## config.mk

```make
export PLATFORM = asap7
export DESIGN_NAME = lane_queue_tracker
export DESIGN_NICKNAME = d
export VERILOG_FILES = /design/src/rtl/lane_pkg.sv /design/src/rtl/lane_counter.sv /design/src/rtl/lane_queue_tracker.sv
export SDC_FILE = /design/constraint.sdc
export NUM_CORES = 1
export LEC_CHECK = 0
export BUFFER_PORTS_ARGS = -buffer_cell BUFx2_ASAP7_75t_R
export CORE_ASPECT_RATIO = 0.9
export CORE_MARGIN = 1
export CORE_UTILIZATION = 35
export CORNER = TC
export DETAILED_ROUTE_END_ITERATION = 10
export SYNTH_ARGS = -nofsm -noshare
export SYNTH_HDL_FRONTEND = slang
export SYNTH_SLANG_ARGS = --single-unit
```

## constraint.sdc

```tcl
# times in ps, capacitances in fF
create_clock -name clk -period 650 [get_ports clk]
set_clock_uncertainty 15 [all_clocks]
set_input_delay 32.5 -clock clk [delete_from_list [all_inputs] [get_ports clk]]
set_output_delay 32.5 -clock clk [all_outputs]
set_load 2 [all_outputs]
```

## src/rtl/lane_pkg.sv

```systemverilog
// lane_pkg: shared widths, lane indices, light-bit mapping and per-lane state for the queue tracker.
package lane_pkg;
  localparam int NUM_LANES = 8;
  localparam int COUNT_W = 8;
  typedef logic [COUNT_W-1:0] count_t;
  localparam int LANE_N1 = 0;
  localparam int LANE_N2 = 1;
  localparam int LANE_E1 = 2;
  localparam int LANE_E2 = 3;
  localparam int LANE_S1 = 4;
  localparam int LANE_S2 = 5;
  localparam int LANE_W1 = 6;
  localparam int LANE_W2 = 7;
  typedef enum logic [1:0] {IDLE, WAITING, DRAINING} lane_state_t;
  // The controller drives its lights MSB-first, so lane i sits at bit 7-i.
  function automatic int green_bit(input int lane);
    return NUM_LANES - 1 - lane;
  endfunction
endpackage

```

## src/rtl/lane_counter.sv

```systemverilog
// lane_counter: one lane's arrival edge detect, departure timer and saturating queue count.
// Optional LANE_TRACKER_SYNC_EN adds a two-flop synchronizer on arrive.
module lane_counter
  import lane_pkg::*;
#(
  parameter int DEPART_CYCLES = 4
) (
  input  logic   clk,
  input  logic   rst_n,
  input  logic   arrive,
  input  logic   green,
  output count_t count,
  output logic   nonempty
);
  localparam logic [7:0] TLAST = 8'(DEPART_CYCLES - 1);
  logic smp, prev, rise, depart, inc;
  logic [7:0] timer, timer_nxt;
  count_t count_nxt;
  lane_state_t state;
`ifdef LANE_TRACKER_SYNC_EN
  logic [1:0] sync;
  always_ff @(posedge clk or negedge rst_n)
    if (!rst_n) sync <= '0;
    else sync <= {sync[0], arrive};
  assign smp = sync[1];
`else
  assign smp = arrive;
`endif
  always_ff @(posedge clk or negedge rst_n)
    if (!rst_n) begin
      prev     <= 1'b0;
      timer    <= '0;
      count    <= '0;
      nonempty <= 1'b0;
    end else begin
      prev     <= smp;
      timer    <= timer_nxt;
      count    <= count_nxt;
      nonempty <= count_nxt != '0;
    end
  always_comb state = count == '0 ? IDLE : green ? DRAINING : WAITING;
  // An arrival landing on a departure cycle cancels it; a full queue drops arrivals.
  always_comb begin
    rise      = smp & ~prev;
    depart    = state == DRAINING && timer == TLAST;
    inc       = rise && count != '1;
    count_nxt = rise && depart ? count : depart ? count - 1'b1 : inc ? count + 1'b1 : count;
    timer_nxt = state != DRAINING || depart ? '0 : timer + 1'b1;
  end
endmodule

```

## src/rtl/lane_queue_tracker.sv

```systemverilog
// lane_queue_tracker: eight independent lane queue counters feeding the traffic-light controller.
// Define LANE_TRACKER_SYNC_EN to synchronize arrive inside each lane.
module lane_queue_tracker
  import lane_pkg::*;
#(
  parameter int DEPART_CYCLES = 4
) (
  input  logic                      clk,
  input  logic                      rst_n,
  input  logic [NUM_LANES-1:0]      arrive,
  input  logic [NUM_LANES-1:0]      lane_green,
  output logic [NUM_LANES-1:0][7:0] car_counts,
  output logic [NUM_LANES-1:0]      nonempty
);
  for (genvar i = 0; i < NUM_LANES; i++) begin : g_lane
    lane_counter #(.DEPART_CYCLES(DEPART_CYCLES)) u_lane (
      .clk      (clk),
      .rst_n    (rst_n),
      .arrive   (arrive[i]),
      .green    (lane_green[green_bit(i)]),
      .count    (car_counts[i]),
      .nonempty (nonempty[i])
    );
  end
endmodule

```

==> results_dict.tcl, run 1 <==
set metrics [dict create \
    cts_tree "done" \
    dp_slack_ps 253 \
    dominantRegCellSynth "DFFASRHQNx1" \
    crit_path_max_incr_delay_ps 92 \
    fillCellCount 1691 \
    synth_area_um2 121 \
    avgViaCountPerCell 6.82 \
    arrival_ps 467 \
    cpMostUsedCell "OR5x1" \
    grt_pass1_vias 7745 \
    fp-row-count 64 \
    grt_use_total_pct 6.41 \
    crit_slowest_cell "DFFASRHQNx1" \
    rrSetupSlack_ps 249 \
    end_kind "register" \
    area_growth_pct 19.7 \
    grt_pass1_wl_um 3610 \
    crit_buf_inv 0 \
    dp_hpwl_um 1580 \
    clk_pin_slew_worst_paths_ps 16 \
    hp-class "in -> async" \
    via_count 8563 \
    port_buffers 89 \
    drt-pass1-iter-count 5 \
    synth.avg_cell_area_um2 0.145 \
    crit_type "reg -> reg" \
    maxCapViolCount 0 \
    cts_setup_buffers 0 \
    wl_m4_um 156 \
    fp.coreArea_um2 338 \
    ir_drop_uv 2130 \
    n_antenna_cell 0 \
    ios 90 \
    clock-sinks 144 \
    max_slew.worst_pin.slew_ps 151 \
    drive_above_1_share_pct 29.9 \
    regToRegEndpoint "g_lane[4].u_lane.nonempty" \
    hold_viol_final 0 \
    drt-initial-drc-count 189 \
    fmax_mhz 2500 \
    numCtsBuffers 17 \
    r2r_start "g_lane[4].u_lane.count[0]" \
    fp.dieW_um 21.6 \
    synthDistinctLibCells 36 \
    clock_path_buffers 2 \
    wl_m2_um 923 \
    period_share_pct 61.7 \
    min_period_ps 401 \
    critical_path_depth 7 \
    ys_seq_area_share_pct 45.2 \
    cellPowerDensity_nw_per_um2 6970 \
    die_y_um 19.6 \
    required_ps 716 \
    top_layer "M5" \
    slew-limit-headroom_pct 52.9 \
    wirelength_um 2190 \
    grt_max_degree 74 \
    yosysWarnings 1 \
    start_kind "register" \
    utilization_pct 42.8 \
    r2r_cells 7 \
    nets 1132 \
    cts_root_buf "BUFx4" \
    dieArea_um2 423 \
    status "finished, final reports clean" \
    power_leakage_uw 0.102 \
    finalPower_uw 1010 \
    htreeDepth 4 \
    drv_slew 0 \
    drc_errors 0 \
    path_delay_family "simple AND/OR/NAND/NOR gates" \
    setup_violations 0 \
    ant_nets 0 \
    synth-seq-cells 144 \
    grt_overflow_total 0 \
    worstPathCellList "OR5x1 > OR4x1 > OA211x2 > AO21x1 > XNOR2x1 > OR3x1 > OR5x1" \
    setup_ws_ps 249 \
    worstSkewPairLatency_ps 86 \
    tns_ps 0 \
    synth_cells 834 \
    postCtsHoldBufs 58 \
    wl_m3_um 1050 \
    critPathMaxFanout 9 \
    start_util_pct 35.7 \
    ys_async_sr_fraction_pct 100 \
    place.gp.congestion 0.546 \
    post_drt_wl_per_cell_um 1.74 \
    rsz0062_at_grt "false" \
]
[metrics by stage]
step                      hold WS, ps  area [um2]  std cells
after floorplan                 -3.66         127        977
final                            3.97         144       1255
after global routing           0.0102         144       1255
after global placement           24.8         135       1164
after detailed placement         24.9         135       1164
after CTS                       0.508         144       1254
[power breakdown]
group / leakage [uW] / switching [uW] / internal, uW
Clock: 0.00733 / 109 / 141
Sequential: 0.0244 / 111 / 293
Combinational: 0.0699 / 168 / 184
[logic make-up (layout without fill, tap and decap cells)]
group,after synthesis,after routing,synth area share (%)
flops,144,144,45.2
xor+xnor,70,70,9.31
other cells,1,144,0.0362
simple gates,377,377,29.2
buf+inv,125,275,5.45
compound gates,117,117,10.8
[cells in the final DEF (no fill, tap or decap), drive strengths merged, types with 3 or more instances in the layout]
| cell | synthesis | routed |
|---|---|---|
| BUF | 31 | 171 |
| DFFASRHQN | 144 | 144 |
| TIEHI | 1 | 144 |
| INV | 94 | 104 |
| AND3 | 74 | 74 |
| NAND2 | 61 | 61 |
| XNOR2 | 53 | 53 |
| OR3 | 49 | 49 |
| AND2 | 45 | 45 |
| AND4 | 41 | 41 |
| AO21 | 38 | 38 |
| NOR2 | 31 | 31 |
| OR4 | 27 | 27 |
| AOI21 | 18 | 18 |
| OR2 | 18 | 18 |
| OR5 | 17 | 17 |
| XOR2 | 17 | 17 |
| OAI21 | 14 | 14 |
| OA211 | 12 | 12 |
| AO22 | 10 | 10 |
| OA21 | 8 | 8 |
| AND5 | 7 | 7 |
| AO32 | 7 | 7 |
| NAND3 | 5 | 5 |
| AOI211 | 3 | 3 |
[flip-flops by register name (all words and copies together) (netlist names)]
signal and count:
g_lane.u_lane.count 64, g_lane.u_lane.nonempty 8, g_lane.u_lane.prev 8, g_lane.u_lane.timer 64
[worst min-delay path: cells and delay by family]
kind | cells | cell delay, ps
buf+inv | 5 | 108
[layer usage]
metal  track usage, %  vias to the layer above
M4               2.14                       72
M3               12.1                      402
M2               15.6                     4786
M5               1.66                        0
M7                  0                        -
M6                  0                        0
M1                  -                     3303
[how the worst max path moves through the flow]
stage                                      to                      start
global route        g_lane[4].u_lane.nonempty  g_lane[4].u_lane.count[0]
CTS                 g_lane[4].u_lane.nonempty  g_lane[4].u_lane.count[0]
detailed placement  g_lane[4].u_lane.nonempty  g_lane[4].u_lane.count[0]
finish              g_lane[4].u_lane.nonempty  g_lane[4].u_lane.count[0]
global placement    g_lane[4].u_lane.nonempty  g_lane[4].u_lane.count[0]
floorplan           g_lane[2].u_lane.nonempty  g_lane[2].u_lane.count[1]
[layout make-up]
type	instances	area (um2)	area share [%]
well taps	128	3.73	2.58
flip-flops and latches	144	54.6	37.8
multi-input cells	564	59.5	41.2
clock inverters	10	0.904	0.626
tie cells	144	6.30	4.36
clock buffers	22	4.23	2.93
inverters	94	4.11	2.85
repair buffers	149	11.1	7.66
[synth_stat cells (all sizes together), types with 7 or more instances]
master / count / share of area [%]
XOR2: 17 / 2.3
AOI21: 18 / 1.7
NAND2: 61 / 4.4
DFFASRHQN: 144 / 45
OAI21: 14 / 1.4
AO32: 7 / 0.68
AO21: 38 / 2.8
AND3: 74 / 5.4
OR2: 18 / 1.3
XNOR2: 53 / 7.1
AO22: 10 / 1.1
OR5: 17 / 1.6
AND4: 41 / 3.5
BUF: 31 / 2.0
OA211: 12 / 1.2
OR4: 27 / 2.3
INV: 94 / 3.4
NOR2: 31 / 2.3
OR3: 49 / 3.6
OA21: 8 / 0.68
AND5: 7 / 0.68
AND2: 45 / 3.3
Note: power is estimated with default switching activity, not from simulation.
==> run 2: changes to the inputs <==
--- a/config.mk
+++ b/config.mk
@@ -5,6 +5,7 @@
 export SDC_FILE = /design/constraint.sdc
 export NUM_CORES = 1
 export LEC_CHECK = 0
+export ABC_AREA = 1
 export BUFFER_PORTS_ARGS = -buffer_cell BUFx2_ASAP7_75t_R
 export CORE_ASPECT_RATIO = 0.9
 export CORE_MARGIN = 1
==> constraint.sdc (replaced) <==
# times in ps, capacitances in fF
create_clock -name clk -period 335 [get_ports clk]
set_clock_uncertainty 15 [all_clocks]
set_input_delay 16.75 -clock clk [delete_from_list [all_inputs] [get_ports clk]]
set_output_delay 16.75 -clock clk [all_outputs]
set_load 2 [all_outputs]
==> run 2 against run 1 <==
  * Global-route usage up 0.50 points
  * Synthesized area rose by 33%
  * Die area is 29% higher
  * Sequential power rose by 72%
  * Setup slack got worse by 240 ps
  * Fmax is 24% higher
  * Cell area grew 39%
  * Critical path type unchanged
==> results_dict.tcl, run 2 <==
set metrics [dict create \
    status "finished, final reports clean" \
    yosysMostFrequentCell "INVx1" \
    dominantRegCellSynth "DFFASRHQNx1" \
    port_buffers 89 \
    fp-row-count 74 \
    critPathMaxFanout 6 \
    ir_drop_uv 3650 \
    ys_seq_area_share_pct 34.1 \
    hold_viol_final 0 \
    grt_pass1_wl_um 5000 \
    end_kind "register" \
    synth_cells 1305 \
    worstSkewPairLatency_ps 83 \
    max_slew.worst_pin.slew_ps 175 \
    wirelength_um 2970 \
    avgViaCountPerCell 6.04 \
    drt-pass1-iter-count 4 \
    numCtsBuffers 17 \
    drt-initial-drc-count 177 \
    grt_use_total_pct 6.91 \
    fp.dieW_um 24.5 \
    slew-limit-headroom_pct 45.3 \
    min_period_ps 323 \
    finalPower_uw 2870 \
    synth.avg_cell_area_um2 0.123 \
    start_kind "register" \
    fp.coreArea_um2 449 \
    synthDistinctLibCells 31 \
    cts_tree "done" \
    cts_root_buf "BUFx8" \
    hp-class "in -> reg" \
    drv_slew 0 \
    dieArea_um2 547 \
    die_y_um 22.3 \
    setup_violations 0 \
    period_share_pct 96.5 \
    start_util_pct 35.6 \
    clk_pin_slew_worst_paths_ps 13 \
    ys_top_cells_by_count "INVx1 (238), NAND2x1 (216), NOR2x1 (179), DFFASRHQNx1 (144), AOI21x1 (74)" \
    ios 90 \
    required_ps 379 \
    maxCapViolCount 0 \
    synth_area_leader_cell "DFFASRHQNx1" \
    layout_commonest_cell "INVx1" \
    nets 1763 \
    largest_registers "g_lane.u_lane.count x64, g_lane.u_lane.timer x64" \
    place.gp.congestion 0.532 \
    drive_above_1_share_pct 28.2 \
    fin_cells 1906 \
    drc_errors 0 \
    dp.cells 1795 \
    power_leakage_uw 0.156 \
    dp_hpwl_um 2330 \
    post_drt_wl_per_cell_um 1.56 \
    cellPowerDensity_nw_per_um2 14300 \
    area_growth_pct 25.5 \
    clock_path_buffers 2 \
    htreeDepth 4 \
    yosysWarnings 1 \
    ys_async_sr_fraction_pct 100 \
    synth_area_um2 160 \
    n_antenna_cell 0 \
    synth_top_area_share_pct 34.1 \
    grt_overflow_total 0 \
    crit_type "reg -> reg" \
    arrival_ps 367 \
    clock-sinks 144 \
    ant_nets 0 \
    via_count 11521 \
    fmax_mhz 3090 \
    synth_area_leaders "DFFASRHQNx1 (34%), NAND2x1 (12%), NOR2x1 (9.8%), INVx1 (6.5%), NAND3x1 (6.1%)" \
    grt_max_degree 42 \
    hold_slack_ps 3.16 \
    synth-seq-cells 144 \
    grt_pass1_vias 10887 \
    layout_common_cells "INVx1 (237), NAND2x1 (213), NOR2x1 (177)" \
]
==> run 2: changes by cell type after synthesis, sizes merged, moves of 17 or more <==
| cell | delta |
|---|---|
| AND4 | -30 |
| AOI21 | +56 |
| INV | +152 |
| NAND2 | +175 |
| NAND3 | +56 |
| NOR2 | +152 |
| OAI21 | +50 |
| OR3 | -28 |
| OR4 | -25 |
| OR5 | -17 |
| XNOR2 | -53 |
| XOR2 | +19 |
==> run 2: repair_timing <==
item | in CTS | in global routing
resized for setup | 0 | 6
setup buffers | 0 | 17
endpoints found under the hold margin | 143 | 0
hold buffers | 62 | 0
setup endpoints to repair | 0 | 7
==> run 2: worst paths after layout <==
path	slack, ps	depth (start not counted)	from	endpoint
worst max-delay path	12	9	g_lane[2].u_lane.timer[0]	g_lane[2].u_lane.nonempty
worst min-delay path	3	6	lane_green[4]	g_lane[3].u_lane.timer[1]
worst max register to register	12	9	g_lane[2].u_lane.timer[0]	g_lane[2].u_lane.nonempty
worst min register to register	51	1	g_lane[3].u_lane.timer[7]	g_lane[3].u_lane.timer[7]
max in group asynchronous	179	6	rst_n	g_lane[3].u_lane.count[4]
min in group asynchronous	5	5	rst_n	g_lane[6].u_lane.count[0]
==> run 2: layout make-up <==
type,count,area (um2)
clock buffers,27,6.97
clock inverters,5,0.452
fillers,2360,248
inverters,246,10.9
multi-input cells,885,92.0
flip-flops and latches,144,54.6
well taps,148,4.32
tie cells,144,6.30
repair buffers,307,25.2
==> run 2: stage by stage <==
stage               cell area (um2)  setup WS (ps)  utilization, %  setup TNS [ps]
floorplan                       167          -21.8               -           -48.7
global placement                187           3.15            41.7               0
detailed placement              187         -0.382            41.7          -0.382
CTS                             199           3.21            44.4               0
global route                    201          -1.36            44.7           -1.53
finish                          201           11.8            44.7               0
==> run 2: critical path, stage by stage (launching register included) <==
cell and delay (ps):
DFFASRHQNx1 68, NOR2x1 30, AND2x2 30, NAND3x1 21
NOR2x1 37, NOR2x1 26, AOI21x1 18, NAND3x1 22
NOR2x1 20, NAND2x2 13
==> run 2: cells by family after synthesis <==
family          share of synthesized area, %
flops                                   34.1
other cells                           0.0273
simple gates                            40.3
compound gates                          13.5
buf+inv                                 8.49
xor+xnor                                3.61
==> run 2: where the power goes <==
part	leakage, uW	switching (uW)	internal, uW
Clock	0.0113	233	439
Sequential	0.0237	122	574
Combinational	0.121	856	649
Total	0.156	1210	1660
==> run 2: metal layers <==
metal  track usage [%]  wire [um]  part of all wire [%]  up-vias
M6                   0          0                     0        0
M7                   0          0                     0        -
M4                2.48        193                   6.5       71
M5                2.03         72                   2.4        0
M1                   -          -                     -     4768
M3                12.9       1410                    47      357
M2                16.6       1300                    44     6325
==> run 3: changes to the inputs <==
--- a/config.mk
+++ b/config.mk
@@ -11,6 +11,7 @@
 export CORE_MARGIN = 1
 export CORE_UTILIZATION = 35
 export CORNER = TC
+export CTS_CLUSTER_SIZE = 30
 export DETAILED_ROUTE_END_ITERATION = 10
 export SYNTH_ARGS = -nofsm -noshare
 export SYNTH_HDL_FRONTEND = slang
==> constraint.sdc (replaced) <==
# times in ps, capacitances in fF
create_clock -name clk -period 325 [get_ports clk]
set_clock_uncertainty 15 [all_clocks]
set_input_delay 16.25 -clock clk [delete_from_list [all_inputs] [get_ports clk]]
set_output_delay 16.25 -clock clk [all_outputs]
set_load 2 [all_outputs]
==> run 3 against run 2 <==
  * Count of clock-buffer cells in the layout decreased by 6
  * Critical path depth increased by 2
  * Final cell count increased by 3.9%
  * Fmax increased by 1.7%
  * Non-clock buffer count increased by 74
  * Setup slack got worse by 4.7 ps
  * Via count increased by 3.3%
  * Utilization increased by 1.8 points
  * Combinational power increased by 12%
  * Sequential cell count unchanged
  * Worst hold slack got worse by 0.54 ps
  * Total power increased by 6.2%
  * Critical path type unchanged
  * Critical endpoint is now g_lane[7].u_lane.nonempty
  * Largest cell class unchanged
  * Highest routed layer unchanged
==> results_dict.tcl, run 3 (synthesized netlist as in run 2, its figures left out) <==
set metrics [dict create \
    critPathMaxFanout 4 \
    clock-sinks 144 \
    rsz0062_at_grt "true" \
    numCtsBuffers 17 \
    required_ps 370 \
    largest_registers "g_lane.u_lane.count x64, g_lane.u_lane.timer x64" \
    layout_commonest_cell "INVx1" \
    fillCellCount 2331 \
    nets 1838 \
    power_leakage_uw 0.169 \
    fmax_mhz 3150 \
    drt-initial-drc-count 161 \
    dp_hpwl_um 2400 \
    max_slew.worst_pin.slew_ps 215 \
    arrival_ps 363 \
    fin_cells 1981 \
    hp-class "in -> async" \
    area_growth_pct 30.6 \
    ir_drop_uv 4310 \
    drt-pass1-iter-count 3 \
    setup_violations 0 \
    drv_slew 0 \
    start_kind "register" \
    cts_root_buf "BUFx8" \
    fp.coreArea_um2 449 \
    n_antenna_cell 0 \
    grt_pass1_vias 11028 \
    min_period_ps 318 \
    grt_pass1_wl_um 5080 \
    port_buffers 89 \
    slew-limit-headroom_pct 32.8 \
    worstSkewPairLatency_ps 83 \
    htreeDepth 4 \
    crit_type "reg -> reg" \
    grt_overflow_total 0 \
    rrSetupSlack_ps 7 \
    grt_max_degree 44 \
    cellPowerDensity_nw_per_um2 14600 \
    r2r_cells 11 \
    maxCapViolCount 0 \
    ios 90 \
    drive_above_1_share_pct 32.5 \
    grt_use_total_pct 7.05 \
    status "finished, final reports clean" \
    drc_errors 0 \
    cts_tree "done" \
    place.gp.congestion 0.540 \
    ant_nets 0 \
    end_kind "register" \
    post_drt_wl_per_cell_um 1.57 \
    start_util_pct 35.6 \
    hold_slack_ps 2.63 \
    layout_common_cells "INVx1 (233), BUFx3 (214), NAND2x1 (205)" \
    dieArea_um2 547 \
    fp.dieW_um 24.5 \
    dp.cells 1828 \
    clock_path_buffers 2 \
    fp-row-count 74 \
    clk_pin_slew_worst_paths_ps 14 \
    hold_viol_final 0 \
    period_share_pct 97.8 \
    wirelength_um 3120 \
    via_count 11900 \
    die_y_um 22.3 \
    avgViaCountPerCell 6.01 \
]
run 3: metrics by stage:
step	setup slack [ps]	util, %	total power, uW	TNS, ps	instance area (um2)
after global routing	-4.99	46.6	3190	-14.4	209
after global placement	-0.634	42.4	2300	-0.634	190
final	7.05	46.6	3050	0	209
after CTS	1.26	45.0	2980	0	202
after floorplan	-31.8	-	1860	-105	167
after detailed placement	-6.70	42.4	2310	-11.5	190
run 3: worst paths after layout:
check                                          start                   endpoint
hold / removal                                 rst_n  g_lane[1].u_lane.timer[3]
min in group clk                           arrive[1]      g_lane[1].u_lane.prev
max in group asynchronous                      rst_n  g_lane[4].u_lane.count[7]
setup reg to reg           g_lane[7].u_lane.count[1]  g_lane[7].u_lane.nonempty
hold reg to reg            g_lane[4].u_lane.timer[0]  g_lane[4].u_lane.timer[0]
setup / recovery           g_lane[7].u_lane.count[1]  g_lane[7].u_lane.nonempty
run 3: report_power, final:
| group | leakage [uW] | total (uW) | switching, uW | internal, uW |
|---|---|---|---|---|
| clock | 0.0101 | 641 | 257 | 384 |
| combinational | 0.136 | 1690 | 928 | 766 |
| sequential | 0.0237 | 716 | 125 | 591 |
| total | 0.169 | 3050 | 1310 | 1740 |
run 3: cell type report:
| cell class | instances | area, um2 | area share [%] |
|---|---|---|---|
| multi-input cells | 886 | 93.7 | 44.9 |
| repair buffers | 381 | 32.3 | 15.5 |
| tie cells | 144 | 6.30 | 3.01 |
| clock buffers | 21 | 5.70 | 2.73 |
| clock inverters | 11 | 1.02 | 0.488 |
| flip-flops and latches | 144 | 54.6 | 26.1 |
| well taps | 148 | 4.32 | 2.07 |
| inverters | 246 | 11.0 | 5.26 |
run 3: per-layer routing:
layer  share of wire (%)  routed length [um]  GRT usage (%)
M7                     0                   0              0
M6                     0                   0              0
M5                   2.2                  68           1.93
M4                   6.4                 198           2.25
M3                    49                1510           13.7
M2                    43                1340           16.6
run 3: what timing repair did:
item	CTS	global route
pin swaps	2	51
setup buffers	3	58
hold buffers	59	0
gates resized for setup	4	27
endpoints found under the setup margin	5	9
cloned	0	1
endpoints found under the hold margin	88	0
run 3: worst max-delay path: stages, from the launching register on:
cell and delay, ps:
DFFASRHQNx1 72, BUFx6f 28, NOR2x2 16, NAND2x2 12
OA21x2 34, NAND2x1 18, NAND2x1 11, NAND2x1 16
XOR2x2 31, NAND2x1 13, NOR2x1 16, NAND2x2 12
